`src/rtl/sad_disparity_select_pkg.sv`:
```
// rtl/sad_disparity_select_pkg.sv - shared stereo constants and abs-diff helper
package sad_disparity_select_pkg;

  localparam int PIX_W    = 8;
  localparam int WIN      = 5;
  localparam int NCAND    = 4;
  localparam int COL_W    = 11;
  localparam int SAD_W    = 13;
  localparam int DISP_W   = 2;
  localparam int UNIQ_THR = 16;

  // Operands are widened before the subtract so the difference never wraps.
  function automatic logic [COL_W-1:0] abs_diff(input logic [PIX_W-1:0] a,
                                                input logic [PIX_W-1:0] b);
    logic [COL_W-1:0] wa;
    logic [COL_W-1:0] wb;
    wa = COL_W'(a);
    wb = COL_W'(b);
    return (wa > wb) ? (wa - wb) : (wb - wa);
  endfunction

endpackage

```
`src/rtl/sad_column_accum.sv`:
```
// rtl/sad_column_accum.sv - per-candidate column SAD and sliding-window running SAD
module sad_column_accum
  import sad_disparity_select_pkg::*;
(
  input  logic                   clock,
  input  logic                   reset_n,
  input  logic                   in_valid,
  input  logic [PIX_W*WIN-1:0]   left,
  input  logic [PIX_W*WIN-1:0]   right,
  input  logic                   col_valid,
  input  logic                   col_restart,
  input  logic                   col_clear,
  output logic [SAD_W-1:0]       sad
);

  logic [COL_W-1:0]          col_sum;
  logic [COL_W-1:0]          col_q;
  logic [WIN-1:0][COL_W-1:0] hist;

  always_comb begin
    col_sum = '0;
    for (int r = 0; r < WIN; r++) begin
      col_sum = col_sum + abs_diff(left[r*PIX_W +: PIX_W], right[r*PIX_W +: PIX_W]);
    end
  end

  always_ff @(posedge clock or negedge reset_n) begin
    if (!reset_n) begin
      col_q <= '0;
    end else if (in_valid) begin
      col_q <= col_sum;
    end
  end

  // hist[WIN-1] is the column leaving the window on the next advance.
  always_ff @(posedge clock or negedge reset_n) begin
    if (!reset_n) begin
      hist <= '0;
      sad  <= '0;
    end else if (col_clear) begin
      hist <= '0;
      sad  <= '0;
    end else if (col_valid) begin
      if (col_restart) begin
        hist <= {{((WIN-1)*COL_W){1'b0}}, col_q};
        sad  <= SAD_W'(col_q);
      end else begin
        hist <= {hist[WIN-2:0], col_q};
        sad  <= sad + SAD_W'(col_q) - SAD_W'(hist[WIN-1]);
      end
    end
  end

endmodule

```
`src/rtl/sad_disparity_select.sv`:
```
// rtl/sad_disparity_select.sv - 4-candidate 5x5 SAD minimum select; SAD_UNIQUE_CHECK_EN adds disp_ambiguous
module sad_disparity_select
  import sad_disparity_select_pkg::*;
(
  input  logic                  clock,
  input  logic                  reset_n,
  input  logic                  in_valid,
  input  logic                  line_start,
  input  logic [PIX_W*WIN-1:0]  out_left,
  input  logic [PIX_W*WIN-1:0]  out_right_1,
  input  logic [PIX_W*WIN-1:0]  out_right_2,
  input  logic [PIX_W*WIN-1:0]  out_right_3,
  input  logic [PIX_W*WIN-1:0]  out_right_4,
  output logic                  disp_valid,
  output logic [DISP_W-1:0]     disparity,
  output logic [SAD_W-1:0]      min_sad,
  output logic                  disp_ambiguous
);

  localparam int CNT_W = $clog2(WIN + 1);

  logic                 v1;
  logic                 ls1;
  logic                 clr1;
  logic                 v2;
  logic [CNT_W-1:0]     col_cnt;
  logic [CNT_W-1:0]     cnt_nxt;
  logic [PIX_W*WIN-1:0] right [NCAND];
  logic [SAD_W-1:0]     sad [NCAND];
  logic [SAD_W-1:0]     best;
  logic [DISP_W-1:0]    best_idx;

  assign right[0] = out_right_1;
  assign right[1] = out_right_2;
  assign right[2] = out_right_3;
  assign right[3] = out_right_4;

  // An idle line_start is delayed one stage so columns already in flight drain first.
  always_ff @(posedge clock or negedge reset_n) begin
    if (!reset_n) begin
      v1   <= 1'b0;
      ls1  <= 1'b0;
      clr1 <= 1'b0;
    end else begin
      v1   <= in_valid;
      ls1  <= in_valid & line_start;
      clr1 <= ~in_valid & line_start;
    end
  end

  always_comb begin
    if (ls1) begin
      cnt_nxt = CNT_W'(1);
    end else if (col_cnt == CNT_W'(WIN)) begin
      cnt_nxt = col_cnt;
    end else begin
      cnt_nxt = col_cnt + 1'b1;
    end
  end

  always_ff @(posedge clock or negedge reset_n) begin
    if (!reset_n) begin
      col_cnt <= '0;
      v2      <= 1'b0;
    end else begin
      v2 <= v1 && (cnt_nxt >= CNT_W'(WIN));
      if (clr1) begin
        col_cnt <= '0;
      end else if (v1) begin
        col_cnt <= cnt_nxt;
      end
    end
  end

  for (genvar k = 0; k < NCAND; k++) begin : g_cand
    sad_column_accum u_accum (
      .clock       (clock),
      .reset_n     (reset_n),
      .in_valid    (in_valid),
      .left        (out_left),
      .right       (right[k]),
      .col_valid   (v1),
      .col_restart (ls1),
      .col_clear   (clr1),
      .sad         (sad[k])
    );
  end

`ifdef SAD_UNIQUE_CHECK_EN
  logic [SAD_W-1:0] second;
`endif

  // Strict less-than scanning upward keeps ties on the lowest index.
  always_comb begin
    best     = sad[0];
    best_idx = '0;
`ifdef SAD_UNIQUE_CHECK_EN
    second   = '1;
`endif
    for (int k = 1; k < NCAND; k++) begin
      if (sad[k] < best) begin
`ifdef SAD_UNIQUE_CHECK_EN
        second = best;
`endif
        best     = sad[k];
        best_idx = DISP_W'(k);
      end
`ifdef SAD_UNIQUE_CHECK_EN
      else if (sad[k] < second) begin
        second = sad[k];
      end
`endif
    end
  end

  always_ff @(posedge clock or negedge reset_n) begin
    if (!reset_n) begin
      disp_valid <= 1'b0;
      disparity  <= '0;
      min_sad    <= '0;
    end else begin
      disp_valid <= v2;
      if (v2) begin
        disparity <= best_idx;
        min_sad   <= best;
      end
    end
  end

`ifdef SAD_UNIQUE_CHECK_EN
  always_ff @(posedge clock or negedge reset_n) begin
    if (!reset_n) begin
      disp_ambiguous <= 1'b0;
    end else if (v2) begin
      disp_ambiguous <= (second - best) < SAD_W'(UNIQ_THR);
    end
  end
`else
  assign disp_ambiguous = 1'b0;
`endif

endmodule
```
`config.mk`:
```
export PLATFORM = ihp-sg13g2
export DESIGN_NAME = sad_disparity_select
export DESIGN_NICKNAME = d
export VERILOG_FILES = /design/src/rtl/sad_disparity_select_pkg.sv /design/src/rtl/sad_column_accum.sv /design/src/rtl/sad_disparity_select.sv
export SDC_FILE = /design/constraint.sdc
export NUM_CORES = 2
export LEC_CHECK = 0
export ABC_AREA = 1
export BUFFER_PORTS_ARGS = -buffer_cell sg13g2_buf_2
export CAP_MARGIN = 20
export CORE_MARGIN = 22
export CORE_UTILIZATION = 45
export CTS_BUF_LIST = sg13g2_buf_4
export DETAILED_ROUTE_END_ITERATION = 16
export HOLD_SLACK_MARGIN = 0.1
export PLACE_DENSITY_LB_ADDON = 0.15
export SLEW_MARGIN = 15
export SYNTH_ARGS = -nofsm -noshare
export SYNTH_HDL_FRONTEND = slang
export SYNTH_SLANG_ARGS = --single-unit
```
`constraint.sdc`:
```
create_clock -name clock -period 4.05 [get_ports clock]
set_clock_uncertainty 0.15 [all_clocks]
set_input_delay 1.0125 -clock clock [delete_from_list [all_inputs] [get_ports clock]]
set_output_delay 1.0125 -clock clock [all_outputs]
set_load 0.01 [all_outputs]
```
Word level (Yosys, flattened, before mapping)
Index checks and enable logic that the tools add are counted.
W data, S select, Z words.
{"block": "word_totals", "ff_bits": 339, "latchBits": 0, "ram_bits": 0, "mem_bits_ro": 0, "in_bits": 204, "out_inout_bits": 17, "word_cells": 185, "memories": 0}
{"block": "classes", "add_sub_neg": 65, "n_mul": 0, "div_mod_pow": 0, "magnitude_cmp": 24, "n_eq_ne": 1, "shifts": 0, "muxes": 54, "bitwise_logic": 3, "reduce_logical": 2}
{"operator": "$mux W55", "n": 12}
{"operator": "$sub A8 B8 Y9", "n": 40}
{"operator": "$mux W11", "n": 20}
{"operator": "$mux W13", "n": 15}
{"operator": "$add A11 B11 Y11", "n": 16}
{"operator": "$gt A8 B8 Y1", "n": 20}
{"operator": "$add A13 B11 Y13", "n": 4}
{"operator": "$sub A13 B11 Y13", "n": 4}
{"operator": "$lt A13 B13 Y1", "n": 3}
{"operator": "$mux W3", "n": 4}
{"operator": "$mux W2", "n": 2}
{"operator": "$add A3 B1 Y3 const B", "n": 1}
{"operator": "$eq A3 B3 Y1 const B", "n": 1}
{"operator": "$ge A3 B3 Y1 const B", "n": 1}
{"operator": "$and A1 B1 Y1", "n": 2}
{"operator": "$reduce_bool A2 Y1", "n": 1}
{"operator": "$logic_and A1 B1 Y1", "n": 1}
{"operator": "$mux W1", "n": 1}
{"operator": "$not A1 Y1", "n": 1}

Logic depth before layout (Yosys ltp)
{"block": "depth", "word_depth": 6, "mapped_depth": 52, "depth_no_buf": 50}

Modules after synthesis
Synthesis repeated with hierarchy kept, for this count alone.
{"block": "hier_totals", "hier_cells": 5189, "area_unflattened_um2": 59185.8}
{"mod": "sad_column_accum", "n_inst": 4, "cells_each": 1213, "area_per_inst_um2": 13858.1, "seq_area_each_um2": 3870.1}
{"mod": "sad_disparity_select", "n_inst": 1, "cells_each": 337, "area_per_inst_um2": 3753.3, "seq_area_each_um2": 1126.7}

Least setup slack after synthesis
OpenSTA, ideal clock, no wires.
{"block": "synth_path", "path_type": "in2reg", "start": "input port out_left[37]", "end": "register g_cand[3].u_accum.col_q[9]", "setup_ns": 0.119, "arrival_ns": 3.747, "required_ns": 3.781, "slack_ns": 0.034, "path_stages": 33, "n_path_buf": 2, "cell_sequence": "buf_16 -> nand2_2 -> inv_1 -> nor2_2 -> nand2_2 -> nand2b_2 -> o21ai_1 -> nand2_2 -> buf_8 -> o21ai_1 -> nor2b_1 -> nor2_1 -> nand3b_1 -> nand2_1 -> xor2_1 -> xor2_1 -> xor2_1 -> xor2_1 -> xor2_1 -> xor2_1 -> xor2_1 -> xor2_1 -> nand2_1 -> nand2_2 -> nand2_2 -> nand2_2 -> nand2_1 -> nand2_2 -> nand2_2 -> nor2_2 -> nor2_1 -> nand2_2 -> nand2_1"}
{"block": "synth_between", "elab_chain_len": 3, "elab_cells_between_ends": 5, "classes_between": "add/sub (3); order compare (1); mux (1)"}
{"element": "start: declaration", "line": "sad_disparity_select.sv:9", "rtl": "input logic [PIX_W*WIN-1:0] out_left,"}
{"element": "$sub A8 B8 Y9 / $gt A8 B8 Y1 (equally long branches)", "line": "sad_disparity_select_pkg.sv:19", "rtl": "return (wa > wb) ? (wa - wb) : (wb - wa);"}
{"element": "$mux W11 *", "line": "sad_disparity_select_pkg.sv:19"}
{"element": "$add A11 B11 Y11 *", "line": "sad_column_accum.sv:23", "rtl": "col_sum = col_sum + abs_diff(left[r*PIX_W +: PIX_W], right[r*PIX_W +: PIX_W]);"}
{"element": "end signal: assignment", "line": "sad_column_accum.sv:31", "rtl": "col_q <= col_sum;"}
{"element": "end: declaration", "line": "sad_column_accum.sv:17", "rtl": "logic [COL_W-1:0] col_q;"}
Mark *: on every way between the ends. The rest lies on a longest branch, timed or not.
A chain may end at the register's enable or synchronous reset.

Worst setup path in the final report
{"block": "layout_path", "start": "input port out_left[31]", "end": "register g_cand[2].u_accum.col_q[9]"}
{"block": "layout_between", "elab_chain_len": 4, "elab_cells_between_ends": 6, "classes_between": "add/sub (4); order compare (1); mux (1)"}
{"element": "$sub A8 B8 Y9 / $gt A8 B8 Y1 (equally long branches)", "line": "sad_disparity_select_pkg.sv:19"}
{"element": "$mux W11 *", "line": "sad_disparity_select_pkg.sv:19"}
{"element": "$add A11 B11 Y11 * (2 in series)", "line": "sad_column_accum.sv:23"}
{"element": "end signal: assignment", "line": "sad_column_accum.sv:31"}
{"element": "end: declaration", "line": "sad_column_accum.sv:17"}
Marks and branches as above.

==> results.txt <==
The run finished with clean final reports. The floorplan step set the die height to roughly 390 µm. The clock period could shrink to 3.90 ns.

Summed over all nets, the half-perimeter wirelength after detailed placement is approximately 110000 µm. The part of the cycle the worst path needs came out at a little over nine tenths. The share of total power dissipated in the clock network is ~7.0%. The number of setup violations in the final report came out at 0. The layout has between 7000 and 8000 filler cells. The count of mapped cells out of synthesis came out at 4552.

The final net count is a little under 6000. The worst-case reg-to-reg path depth came out at just over 50. The number of max-slew violations in the final report came out at 0. The portion of synthesized cell area occupied by the leading cell type came out at roughly 30%. The cell area power density came out at ~310 nW/µm². The hold violation total from the final report is 0. The switching power came out at between 8 and 9 mW. The die outline width is between 300 and 400 µm. The number of max-fanout violations in the final report is 0. Leaving out fill and tap cells, the most frequent cell in the layout is sg13g2_buf_1.

The routed wire length came out at around 130000 µm. The summed instance area of the synthesized netlist is around 55000 µm². Buffers placed on the I/O ports in this run total 219. The total overflow reported by the global router is 0. The routed wirelength normalized by instance count is 22.0 µm. The number of design rule violations left after detail routing came out at 0.

Of all nets on the critical path, the largest fanout is 5. The switching share of total power came out at 39.8%. The number of clock buffers added by TritonCTS is 63. The endpoint of the worst register-to-register path is min_sad[5]. In the final layout, flip-flops and latches occupy 16600 µm². Data on the critical path arrives at its endpoint at between 4 and 5 ns. The number of antenna violations at the first check in global routing came out at 0.

Entering global routing, the biggest net connects 9 pins. Combinational logic is responsible for between 60% and 70% of the overall power. The total number of tap cells came out at 0. In the synthesized netlist the dominant register cell turns out to be sg13g2_dfrbpq_1. The multi-input logic area came out at 32400 µm². The highest-delay cell along the critical path is sg13g2_xnor2_1. The clock reaches the later pin of the worst-skew pair after 0.44 ns. The detailed-router iteration count before antenna repair is 7. The final setup slack of the worst path is about 0.15 ns. The fraction of final layout cells with drive strength greater than 1 came out at between 10% and 20%.

The post-placement worst setup slack came out at -0.307 ns. The max-cap violation count is 0. The clock sink count came out at roughly 340. For this run, the number of Yosys warnings is 1. The floorplan step defined a core boundary enclosing 120000 µm². The mean post-synth cell area came out at between 10 and 15 µm².

Global routing consumed, over all layers together, approximately a tenth of the routing resources. The post-layout total power is between 20 and 25 mW. The number of H-tree branching levels is 3. The maximum frequency from static timing analysis came out at ~0.26 GHz.

The TritonCTS clock tree is built. The total stage count of the critical path is 37. Using the TritonRoute via totals, the vias-per-cell ratio works out to around 5.5. The library cells used most frequently in the layout, excluding fill and tap cells, are sg13g2_buf_1 (1028), sg13g2_nand2_1 (745), sg13g2_inv_1 (641). The post-synthesis cell type count came out at 40. The area of placed instances is between 60000 and 70000 µm².

The placement row count is 91. For the pin with the worst max-slew slack, the measured transition is roughly 0.32 ns. The startpoint of the lowest-slack hold path is g_cand[0].u_accum.hist[11]. The tree is rooted in a sg13g2_buf_4. The number of DRC markers in iteration 0 came out at 1510. By area the synthesized netlist is led by sg13g2_dfrbpq_1 (30%), sg13g2_nand2_1 (10%), sg13g2_o21ai_1 (9.5%). For this run, the share of the core covered by cells in the final layout is between 50% and 60%. The largest vdd supply drop came out at ~0.038 V. The deepest clock path buffer count came out at 3. The number of cells on the worst hold path is 2. The number of routed nets with antenna violations came out at 0. The classification of the worst setup path is primary input to flip-flop. The first global-routing pass estimated 193000 µm of wire. The placer's final routability congestion estimate is approximately 0.6. The largest stage delay on the critical path came out at approximately 0.17 ns.

The worst register-to-register path has a setup slack of between 0.3 and 0.4 ns. The share of total power in sequential cells came out at a little under a third. Clock-pin slew was measured on the worst setup and hold paths at about 0.050 ns.

Counting flops and latches in the post-synthesis netlist gives approximately 340. STA classifies the critical path endpoint as a flip-flop. Once layout is done, the placed cells without fillers occupy roughly 64000 µm².

For this design the static power due to leakage is around 3700 nW. The type of element launching the critical path is a primary input. In this run the critical register-to-register path is launched from g_cand[1].u_accum.sad[1]. 221 I/O pins were placed. The number of global-route vias before repair is slightly above 30000.

The area of the die came out at between 150000 and 200000 µm². The path with the worst hold slack has its endpoint at g_cand[0].u_accum.hist[22]. The critical path buffer and inverter count came out at 5.

The design internal power came out at 12.1 mW. The initial cell density of the core is between 40% and 50%. The largest total area in the synthesized netlist belongs to sg13g2_dfrbpq_1. The worst slew margin relative to its limit is around 87%. The required time of the critical path is around 4.2 ns. The growth of design area from synthesis to finish came out at 17.7%. The kind of cell adding the most delay to the critical path is XOR/XNOR gates. The total inserted antenna cells is 0. The worst hold slack after final layout is ~0.13 ns. Across all layers, the routed design uses 31768 vias. The post-cts hold buffer count is 0. The path class of the lowest-slack min-delay path is flip-flop to flip-flop. Counting stages on the worst path, the most repeated cell is sg13g2_nand2_2.

Summing the sequential cell areas from Yosys gives between 30% and 40% of the chip area. Counting every net in the synthesized netlist gives between 4000 and 5000.
synth_stat cells (5+ instances only):
cell and number:
sg13g2_xnor2_1 340, sg13g2_o21ai_1 573, sg13g2_dfrbpq_1 339, sg13g2_xor2_1 139
sg13g2_buf_8 19, sg13g2_nand2_1 756, sg13g2_inv_4 19, sg13g2_nor3_1 14
sg13g2_nand2b_2 9, sg13g2_or2_1 8, sg13g2_a221oi_1 30, sg13g2_nand3_1 114
sg13g2_mux2_1 5, sg13g2_buf_4 12, sg13g2_and2_1 33, sg13g2_nor2b_2 7
sg13g2_nor2_1 422, sg13g2_buf_1 131, sg13g2_nor2_2 69, sg13g2_nand2b_1 105
sg13g2_inv_2 17, sg13g2_buf_2 10, sg13g2_nor2b_1 96, sg13g2_a22oi_1 47
sg13g2_a21oi_1 326, sg13g2_nand2_2 130, sg13g2_nand3b_1 7, sg13g2_nand4_1 22
sg13g2_inv_1 626, sg13g2_a21oi_2 6, sg13g2_a21o_1 104
through the flow:
| stage | std cells | setup TNS, ns |
|---|---|---|
| floorplan | 4552 | 0 |
| global placement | 5630 | -2.54 |
| detailed placement | 5630 | -4.29 |
| CTS | 5723 | 0 |
| global route | 5768 | -0.0715 |
| finish | 5768 | 0 |
worst min-delay path, cell delays in order, from the launching register on:
cell	delay, ns
sg13g2_dfrbpq_1	0.18
sg13g2_nand2_1	0.04
sg13g2_o21ai_1	0.04
power groups by stage:
stage	registers (mW)	clock network, mW	logic (mW)
final	6.07	1.41	12.6
after global routing	6.14	1.56	14.0
after CTS	6.08	1.43	12.3
after detailed placement	6.15	0	12.3
after global placement	6.13	0	12.1
after floorplan	5.89	0	9.05
state kept, by name, indices dropped and copies added (netlist names):
signal	flops
disparity	2
ls1	1
clr1	1
g_cand.u_accum.col_q	44
min_sad	13
g_cand.u_accum.sad	52
disp_valid	1
col_cnt	3
v2	1
g_cand.u_accum.hist	220
v1	1
area by class of cell:
class	instances	share of cell area, %
Clock inverter	28	0.280
Timing Repair Buffer	1298	16.0
Tie cell	1	0.0113
Inverter	667	6.05
Multi-Input combinational cell	3370	50.4
Clock buffer	65	1.47
Sequential cell	339	25.9
logic make-up after synthesis:
group | after synthesis | synth area share (%)
other | 1 | 0.0133
flip-flops | 339 | 30.4
AND/OR/NAND/NOR | 1800 | 27.0
multiplexers | 5 | 0.166
buffers and inverters | 842 | 10.4
XOR/XNOR | 479 | 12.7
AO/OA/AOI/OAI | 1086 | 19.3
metal layers:
| metal | routed length (µm) | global-route usage, % | vias to the layer above | share of wire (%) |
|---|---|---|---|---|
| Metal5 | 15 | 0 | - | 0.012 |
| Metal3 | 56800 | 17.1 | 610 | 45 |
| Metal2 | 65200 | 25.3 | 14069 | 51 |
| Metal4 | 5140 | 0.248 | 4 | 4.0 |
| Metal1 | - | - | 17085 | - |
worst max-delay path by stage:
stage | startpoint | to | slack [ns]
finish | out_left[31] | g_cand[2].u_accum.col_q[9] | 0.15
global route | out_left[29] | g_cand[0].u_accum.col_q[9] | -0.02
CTS | g_cand[1].u_accum.sad[2] | min_sad[0] | 0.1
detailed placement | out_left[34] | g_cand[1].u_accum.col_q[9] | -0.31
global placement | out_left[26] | g_cand[2].u_accum.col_q[9] | -0.22
floorplan | out_left[37] | g_cand[3].u_accum.col_q[9] | 0.03
what timing repair did:
| action | in CTS | in global routing |
|---|---|---|
| setup buffers | 0 | 48 |
| resized for setup | 0 | 46 |
| setup endpoints to repair | 0 | 28 |
Power figures use the tool's default switching activity.
